--- src/rtl/fg_bbox_tracker.sv ---
// fg_bbox_tracker: bounding box, pixel count and empty flag of the
// foreground pixels in a raster-ordered mask stream.
// A report pulse comes one cycle after the last pixel of each frame. A stray
// start-of-frame in mid-frame pulses a drop and restarts the frame.
// Optional feature macro: FG_RUN_FILTER_EN. When defined, a pixel is counted
// only if it and the previously accepted pixel on the same line are both
// foreground, so pixels at x=0 never count.
module fg_bbox_tracker #(
  parameter int FRAME_W = 640,
  parameter int FRAME_H = 480
) (
  input  logic        clk,
  input  logic        rst_n,
  input  logic        i_valid,
  input  logic        i_sof,
  input  logic        i_fg,
  output logic        o_bbox_valid,
  output logic [9:0]  o_xmin,
  output logic [9:0]  o_xmax,
  output logic [8:0]  o_ymin,
  output logic [8:0]  o_ymax,
  output logic [18:0] o_count,
  output logic        o_empty,
  output logic        o_drop
);

  localparam logic [9:0] X_LAST = 10'(FRAME_W - 1);
  localparam logic [8:0] Y_LAST = 9'(FRAME_H - 1);

  typedef enum logic [1:0] {SYNC, ACCUM, REPORT} state_t;

  state_t state, state_next;

  logic [9:0]  x, xmin, xmax;
  logic [8:0]  y, ymin, ymax;
  logic [18:0] count;

  logic        accept, at_origin, drop, first, last, counted;
  logic [9:0]  px, x_next, base_xmin, base_xmax, new_xmin, new_xmax;
  logic [8:0]  py, y_next, base_ymin, base_ymax, new_ymin, new_ymax;
  logic [18:0] base_count, new_count;

`ifdef FG_RUN_FILTER_EN
  logic prev_fg;
`endif

  // State register
  always_ff @(posedge clk or negedge rst_n) begin
    if (!rst_n) state <= SYNC;
    else        state <= state_next;
  end

  // Next state, pixel acceptance and position of the accepted pixel
  always_comb begin
    state_next = state;
    accept     = 1'b0;
    at_origin  = 1'b0;
    drop       = 1'b0;
    case (state)
      SYNC: begin
        if (i_valid && i_sof) begin
          accept     = 1'b1;
          at_origin  = 1'b1;
          state_next = ACCUM;
        end
      end
      ACCUM: begin
        if (i_valid) begin
          accept = 1'b1;
          if (i_sof && (x != '0 || y != '0)) begin
            drop      = 1'b1;
            at_origin = 1'b1;
          end
        end
      end
      REPORT: begin
        state_next = ACCUM;
        if (i_valid) begin
          accept    = 1'b1;
          at_origin = 1'b1;
        end
      end
      default: state_next = SYNC;
    endcase
    px    = at_origin ? '0 : x;
    py    = at_origin ? '0 : y;
    first = (px == '0) && (py == '0);
    last  = accept && (px == X_LAST) && (py == Y_LAST);
    if (last) state_next = REPORT;
  end

  // Running extents: the pixel at (0,0) restarts from the initial values
  // rather than relying on a separate clear step, which covers frame start
  // from SYNC, from REPORT and from a mid-frame restart alike.
  always_comb begin
    base_xmin  = first ? '1 : xmin;
    base_xmax  = first ? '0 : xmax;
    base_ymin  = first ? '1 : ymin;
    base_ymax  = first ? '0 : ymax;
    base_count = first ? '0 : count;
`ifdef FG_RUN_FILTER_EN
    counted    = accept && i_fg && prev_fg && (px != '0);
`else
    counted    = accept && i_fg;
`endif
    new_xmin   = (counted && px < base_xmin) ? px : base_xmin;
    new_xmax   = (counted && px > base_xmax) ? px : base_xmax;
    new_ymin   = (counted && py < base_ymin) ? py : base_ymin;
    new_ymax   = (counted && py > base_ymax) ? py : base_ymax;
    new_count  = base_count + {18'd0, counted};
    x_next     = (px == X_LAST) ? '0 : px + 10'd1;
    if (px == X_LAST) y_next = (py == Y_LAST) ? '0 : py + 9'd1;
    else              y_next = py;
  end

  // Raster counters, accumulators and registered results
  always_ff @(posedge clk or negedge rst_n) begin
    if (!rst_n) begin
      x            <= '0;
      y            <= '0;
      xmin         <= '0;
      xmax         <= '0;
      ymin         <= '0;
      ymax         <= '0;
      count        <= '0;
      o_bbox_valid <= 1'b0;
      o_drop       <= 1'b0;
      o_xmin       <= '0;
      o_xmax       <= '0;
      o_ymin       <= '0;
      o_ymax       <= '0;
      o_count      <= '0;
      o_empty      <= 1'b0;
    end else begin
      o_bbox_valid <= last;
      o_drop       <= drop;
      if (accept) begin
        x     <= x_next;
        y     <= y_next;
        xmin  <= new_xmin;
        xmax  <= new_xmax;
        ymin  <= new_ymin;
        ymax  <= new_ymax;
        count <= new_count;
      end
      if (last) begin
        o_empty <= (new_count == '0);
        o_count <= new_count;
        o_xmin  <= (new_count == '0) ? '0 : new_xmin;
        o_xmax  <= (new_count == '0) ? '0 : new_xmax;
        o_ymin  <= (new_count == '0) ? '0 : new_ymin;
        o_ymax  <= (new_count == '0) ? '0 : new_ymax;
      end
    end
  end

`ifdef FG_RUN_FILTER_EN
  // Foreground flag of the previously accepted pixel
  always_ff @(posedge clk or negedge rst_n) begin
    if (!rst_n)      prev_fg <= 1'b0;
    else if (accept) prev_fg <= i_fg;
  end
`endif

endmodule

--- config.mk ---
export PLATFORM = ihp-sg13g2
export DESIGN_NAME = fg_bbox_tracker
export DESIGN_NICKNAME = d
export VERILOG_FILES = /design/src/rtl/fg_bbox_tracker.sv
export SDC_FILE = /design/constraint.sdc
export NUM_CORES = 1
export LEC_CHECK = 0
export ABC_CLOCK_PERIOD_IN_PS = 5100
export BUFFER_PORTS_ARGS = -buffer_cell sg13g2_buf_2
export CAP_MARGIN = 30
export CORE_MARGIN = 35
export CORE_UTILIZATION = 65
export CTS_BUF_LIST = sg13g2_buf_8
export CTS_CLUSTER_SIZE = 8
export DETAILED_ROUTE_END_ITERATION = 10
export PLACE_DENSITY_LB_ADDON = 0.3
export SYNTH_ARGS = -nofsm -noshare
export SYNTH_HDL_FRONTEND = slang
export SYNTH_SLANG_ARGS = --single-unit
--- constraint.sdc ---
create_clock -name clk -period 5.1 [get_ports clk]
set_clock_uncertainty 0.15 [all_clocks]
set_input_delay 0.765 -clock clk [delete_from_list [all_inputs] [get_ports clk]]
set_output_delay 0.765 -clock clk [all_outputs]
set_load 0.01 [all_outputs]
==> impl_metrics.py, run 1 <==
metrics = {
    "outcome": {
        "status": "complete, but fails checks",
        "violations": "max-fanout violations",
    },
    "sta": {
        "fmax_mhz": 343,
        "hold_viol": 0,
        "finalCriticalPeriod_ns": 2.92,
        "worst_pin_slew_ns": 0.416,
        "finalSetupTns_ns": 0,
        "drv_fanout": 1,
        "setup_violations": 0,
        "rsz0062_at_grt": "false",
        "maxSlewViolCount": 0,
        "hold_ws_ns": 0.130,
        "finalCritPeriodShare": 0.572,
        "relSlewSlack": 0.834,
    },
    "power": {
        "powerDensity_mw_per_mm2": 192,
        "seq_power_share": 0.517,
        "p_clk_frac": 0.338,
        "irDropWorstVdd_mv": 2.96,
        "intPower_mw": 2.45,
        "leakage_nw": 474,
        "switchingPower_mw": 0.707,
        "power_frac_comb": 0.145,
        "p_total_mw": 3.16,
        "netSwitchingFraction": 0.224,
    },
    "worst_setup_path": {
        "crit_path_top_delay_cell": "a21oi_1",
        "max_stage_delay_ns": 0.37,
        "crit_type": "in2reg",
        "cp_num_buf_inv": 3,
        "reg2reg_depth": 11,
        "crit_path_frequent_cell": "a21oi_1",
        "r2r_end": "o_xmax[2]",
        "crit_fanout": 8,
        "crit_path_end_kind": "flop",
        "start_kind": "primary input",
        "crit_family": "compound AO/OA/AOI/OAI gates",
        "timing.rr.start": "y[5]",
        "cp_data_required_time_ns": 5.10,
        "reg2reg_slack_ns": 2.21,
        "critical_path_arrival_ns": 2.91,
        "cp_cell_sequence": "buf_2, nand2b_1, a21oi_1, a21oi_1, buf_1, a21oi_1, or4_1, a21oi_1, buf_1, o21ai_1, a221oi_1",
    },
    "cells_and_area": {
        "final_cell_mix": "dfrbpq_1, nand2_1, o21ai_1, buf_1, inv_1",
        "final_common_cell": "dfrbpq_1",
        "area_growth_syn_to_layout_pct": 9.53,
        "layout-drive-gt1-share": 0.111,
        "nFillCells": 1005,
        "antenna_cells": 0,
        "nets": 1123,
    },
    "min_path": {
        "hp-start": "o_ymin[0]",
        "hp-class": "reg2reg",
        "min_path_cells": 2,
        "whs_endpoint": "o_ymin[0]",
    },
    "clock_tree": {
        "ctsResizeCount": 0,
        "cts_tree": "built",
        "postCtsHoldBufs": 0,
        "cts_setup_buffers": 0,
        "clk_pin_slew_ns": 0.02,
        "cts_sinks": 138,
        "numCtsBuffers": 49,
        "h-tree-depth": 5,
        "clk_latency_ns": 0.31,
        "cts_buffer_depth": 3,
        "root_buffer": "buf_8",
    },
    "route": {
        "drc": 0,
        "routedWlPerCell_um": 28.6,
        "drt-vias-per-instance": 6.94,
        "vias": 7814,
        "ant_nets": 0,
        "drt-initial-drc-count": 619,
        "drt-total-wl_um": 32300,
        "firstDrtPassIters": 4,
    },
    "floorplanning": {
        "fp-row-count": 39,
        "well_tap_count": 0,
        "die_area_mm2": 0.0493,
        "die_x_um": 222,
        "ios": 65,
        "coreArea_mm2": 0.0224,
        "fp.dieH_um": 222,
        "initial_core_util": 0.672,
    },
    "grt": {
        "grt_pass1_wl_um": 50100,
        "grt_max_degree": 17,
        "grt_pass1_vias": 7642,
        "grt.total_usage": 0.0862,
        "overflow": 0,
        "antenna_found_initial": 0,
    },
    "placed_design": {
        "gp_congestion": 0.511,
        "hpwl_um": 24200,
        "portBuffers": 64,
    },
    "logic_synthesis": {
        "ys_ff_latch": 138,
        "synth_flop_cell": "dfrbpq_1",
        "synth.yosys.seq_area_share": 0.450,
        "yosys_warnings": 1,
        "syn_area_per_cell_um2": 14.8,
        "synthDistinctLibCells": 35,
        "synthCells": 1012,
        "synth_area_mm2": 0.0150,
        "syn_nets": 1017,
    },
    "job": {
        "drv_cap": 0,
    },
}
-- sequential cells by signal, indices dropped and copies added, names as in the netlist --
name,count
o_count,19
y,9
count,19
x,10
o_ymin,9
o_drop,1
state,2
o_ymax,9
ymin,9
o_bbox_valid,1
ymax,9
o_xmax,10
xmin,10
xmax,10
o_empty,1
o_xmin,10
-- layout make-up --
type | count | area (um2) | share of cell area
clock buffers | 49 | 1160 | 0.0702
inverters | 71 | 415 | 0.0253
flip-flops and latches | 138 | 6760 | 0.411
repair buffers | 162 | 1290 | 0.0785
clock inverters | 10 | 54.4 | 0.00331
multi-input cells | 696 | 6780 | 0.412
-- power groups by stage --
stage                     Sequential (mW)  Clock, mW  Combinational [mW]
after floorplan                      1.61          0               0.359
after global placement               1.64          0               0.437
after detailed placement             1.64          0               0.444
after CTS                            1.63       1.07               0.449
after global routing                 1.64       1.12               0.503
final                                1.63       1.07               0.459
-- stage by stage --
| step | setup WS (ns) | std cells | utilization | instance area, um2 |
|---|---|---|---|---|
| 4_1_cts | 2.27 | 1126 | 0.736 | 16500 |
| 6_report | 2.18 | 1126 | 0.736 | 16500 |
| 2_1_floorplan | 2.77 | 1012 | - | 15000 |
| 3_3_place_gp | 2.06 | 1067 | 0.682 | 15200 |
| 3_5_place_dp | 1.97 | 1067 | 0.682 | 15200 |
| 5_1_grt | 1.97 | 1126 | 0.736 | 16500 |
-- synth_stat cells (all sizes together), types with 27 or more instances --
master | instances | share of area
a21o | 37 | 0.031
a21oi | 49 | 0.030
a221oi | 32 | 0.031
a22oi | 30 | 0.022
and2 | 39 | 0.024
buf | 107 | 0.071
dfrbpq | 138 | 0.45
inv | 71 | 0.028
nand2 | 130 | 0.063
nand2b | 27 | 0.016
nand3 | 39 | 0.024
nor2 | 46 | 0.022
nor3 | 36 | 0.024
o21ai | 124 | 0.075
-- worst reg2reg max path, stage delays in order (launching register included) --
cell and delay (ns):
dfrbpq_1 0.23, nor4_1 0.26, nand2_1 0.20, nor3_2 0.24, o21ai_1 0.23, nor3_2 0.19, nand2_2 0.28, buf_1 0.24
buf_1 0.18, buf_1 0.18, buf_1 0.18, a221oi_1 0.18
-- worst max-delay path by stage --
| stage | slack, ns | to | cells past startpoint | from |
|---|---|---|---|---|
| after floorplan | 2.77 | o_xmax[0] | 13 | i_fg |
| after global placement | 2.06 | o_xmax[0] | 12 | i_sof |
| after detailed placement | 1.97 | o_xmax[2] | 12 | i_sof |
| after CTS | 2.27 | o_xmax[2] | 12 | i_sof |
| after global routing | 1.97 | o_xmax[4] | 11 | y[6] |
| final | 2.18 | o_ymax[4] | 11 | i_sof |
-- routing by layer --
| layer | routed length [um] | vias to the layer above | share of wire | GRT usage |
|---|---|---|---|---|
| Metal5 | 80 | - | 0.0025 | 0 |
| Metal4 | 2390 | 16 | 0.074 | 0.00425 |
| Metal3 | 14100 | 378 | 0.44 | 0.138 |
| Metal2 | 15700 | 3597 | 0.49 | 0.210 |
| Metal1 | - | 3823 | - | - |
-- cell families (layout without fill, tap and decap cells) --
| group | count (synthesis) | after routing | synth area share |
|---|---|---|---|
| and+or+nand+nor | 399 | 399 | 0.237 |
| AOI/OAI and AO/OA | 272 | 272 | 0.189 |
| buffers and inverters | 178 | 292 | 0.0989 |
| DFF | 138 | 138 | 0.450 |
| xor gates and xnor gates | 23 | 23 | 0.0222 |
| muxes | 2 | 2 | 0.00242 |
Power figures use the tool's default switching activity.
==> inputs of run 2 (changes only) <==
ABC_CLOCK_PERIOD_IN_PS = 2600   (was 5100)
CORE_UTILIZATION = 56   (was 65)
clock period = 2.6 ns   (was 5.1 ns; I/O delays follow)
==> run 2 against run 1 <==
Against the previous run:
- the run still ends with max-fanout violations unresolved
- highest routed layer unchanged
- combinational power grew 98%
- sequential power up 96%
- via count about the same
- sequential share of layout area is 0.63 points lower
- wire length increased by 1.7%
- power rose by 97%
- largest power group unchanged
- final cell count rose by 2.8%
- count of clock-buffer cells in the layout unchanged
- die area grew 11%
- clock power increased by 97%
- critical path depth unchanged
- critical endpoint is now o_xmax[1]
==> impl_metrics.py, run 2 (synthesis results as in run 1) <==
metrics = {
    "min_path": {
        "hp-class": "reg2reg",
    },
    "placed_design": {
        "portBuffers": 64,
        "gp_congestion": 0.502,
        "hpwl_um": 25200,
        "dpl_cell_area_mm2": 0.0155,
    },
    "worst_setup_path": {
        "cp_cell_sequence": "nor4_2, nand4_1, nor3_2, buf_1, nand2b_1, nand4_1, a221oi_1, buf_2, buf_1, nand3b_1, a221oi_1",
        "crit_path_end_kind": "flop",
        "crit_type": "reg2reg",
        "start_kind": "flop",
        "startpoint": "y[6]",
        "cp_num_buf_inv": 3,
        "cp.depth": 11,
        "crit_fanout": 8,
        "reg2reg_slack_ns": 0.18,
        "crit_family": "simple AND/OR/NAND/NOR gates",
        "reg2reg_depth": 11,
        "crit_end": "o_xmax[1]",
        "r2r_end": "o_xmax[1]",
        "timing.rr.start": "y[6]",
        "crit_path_top_delay_cell": "nor3_2",
        "critical_path_arrival_ns": 2.44,
        "max_stage_delay_ns": 0.27,
        "cp_data_required_time_ns": 2.62,
    },
    "clock_tree": {
        "numCtsBuffers": 49,
        "cts_tree": "built",
        "h-tree-depth": 5,
        "clk_latency_ns": 0.31,
        "ctsResizeCount": 0,
        "cts_buffer_depth": 3,
        "postCtsHoldBufs": 0,
        "cts_sinks": 138,
        "cts_setup_buffers": 0,
        "root_buffer": "buf_8",
        "clk_pin_slew_ns": 0.03,
    },
    "floorplanning": {
        "initial_core_util": 0.578,
        "well_tap_count": 0,
        "fp-row-count": 42,
        "die_area_mm2": 0.0547,
        "coreArea_mm2": 0.0260,
        "fp.dieH_um": 234,
        "die_x_um": 234,
        "ios": 65,
    },
    "power": {
        "p_total_mw": 6.21,
        "power_frac_comb": 0.147,
        "leakage_nw": 671,
        "intPower_mw": 4.81,
        "netSwitchingFraction": 0.225,
        "switchingPower_mw": 1.40,
        "p_clk_frac": 0.339,
        "powerDensity_mw_per_mm2": 372,
        "irDropWorstVdd_mv": 6.64,
        "seq_power_share": 0.514,
    },
    "sta": {
        "finalCriticalPeriod_ns": 2.42,
        "fmax_mhz": 413,
        "finalSetupTns_ns": 0,
        "relSlewSlack": 0.837,
        "setup_violations": 0,
        "rsz0062_at_grt": "false",
        "hold_viol": 0,
        "finalCritPeriodShare": 0.931,
        "maxSlewViolCount": 0,
        "drv_fanout": 1,
        "worst_pin_slew_ns": 0.408,
    },
    "cells_and_area": {
        "nFillCells": 1351,
        "top_regs": "count x19, o_count x19",
        "antenna_cells": 0,
        "fin_area_mm2": 0.0167,
        "layout-drive-gt1-share": 0.117,
        "final_common_cell": "dfrbpq_1",
        "final_cell_mix": "dfrbpq_1, nand2_1, o21ai_1, buf_1, inv_1",
        "area_growth_syn_to_layout_pct": 11.2,
        "nets": 1155,
    },
    "route": {
        "routedWlPerCell_um": 28.3,
        "drt-vias-per-instance": 6.74,
        "drt-initial-drc-count": 535,
        "drc": 0,
        "vias": 7808,
        "firstDrtPassIters": 4,
        "drt-total-wl_um": 32800,
        "ant_nets": 0,
    },
    "grt": {
        "overflow": 0,
        "grt_pass1_wl_um": 51600,
        "antenna_found_initial": 0,
        "grt_pass1_vias": 7705,
        "grt_max_degree": 17,
        "grt.total_usage": 0.0793,
    },
    "outcome": {
        "status": "complete, but fails checks",
        "violations": "max-fanout violations",
    },
    "job": {
        "drv_cap": 0,
    },
}
## run 2: worst reg2reg max path, stage by stage (launching register included)
cell and delay [ns]:
dfrbpq_1 0.21, nor4_2 0.17, nand4_1 0.24, nor3_2 0.27, buf_1 0.22, nand2b_1 0.13
nand4_1 0.10, a221oi_1 0.24, buf_2 0.21, buf_1 0.16, nand3b_1 0.11, a221oi_1 0.08
## run 2: worst min-delay path by stage
stage,startpoint,cells after the start,to
global placement,o_count[0],2,o_count[0]
floorplan,ymin[8],2,ymin[8]
detailed placement,o_ymin[8],2,o_ymin[8]
CTS,o_xmin[3],2,o_xmin[3]
global route,o_count[15],2,o_count[15]
finish,o_count[9],2,o_count[9]
## run 2: through the flow
step                cells  hold slack, ns  utilization  setup slack (ns)
finish               1158           0.129        0.643             0.179
global route         1158           0.148        0.643            0.0596
CTS                  1158           0.134        0.643             0.266
detailed placement   1099           0.125        0.596             0.145
global placement     1099           0.121        0.596             0.180
floorplan            1012           0.134            -             0.649
## run 2: final cells by class
type                    count  area (um2)  share of cell area
clock inverters            10        54.4             0.00326
clock buffers              49        1160              0.0692
multi-input cells         696        6780               0.406
repair buffers            194        1550              0.0926
inverters                  71         415              0.0249
flip-flops and latches    138        6760               0.405
## run 2: power by group through the flow
stage	clock [mW]	combinational [mW]	sequential (mW)
after floorplan	0	0.705	3.17
after global placement	0	0.875	3.21
after detailed placement	0	0.887	3.22
after CTS	2.11	0.892	3.19
after global routing	2.22	1.00	3.21
final	2.11	0.911	3.20
## run 2: metal layers
layer   share of wire  global-route usage  wire [um]
Metal2           0.51               0.198      16600
Metal3           0.45               0.126      14600
Metal4          0.047                   0       1530
Metal5        0.00064                   0         21
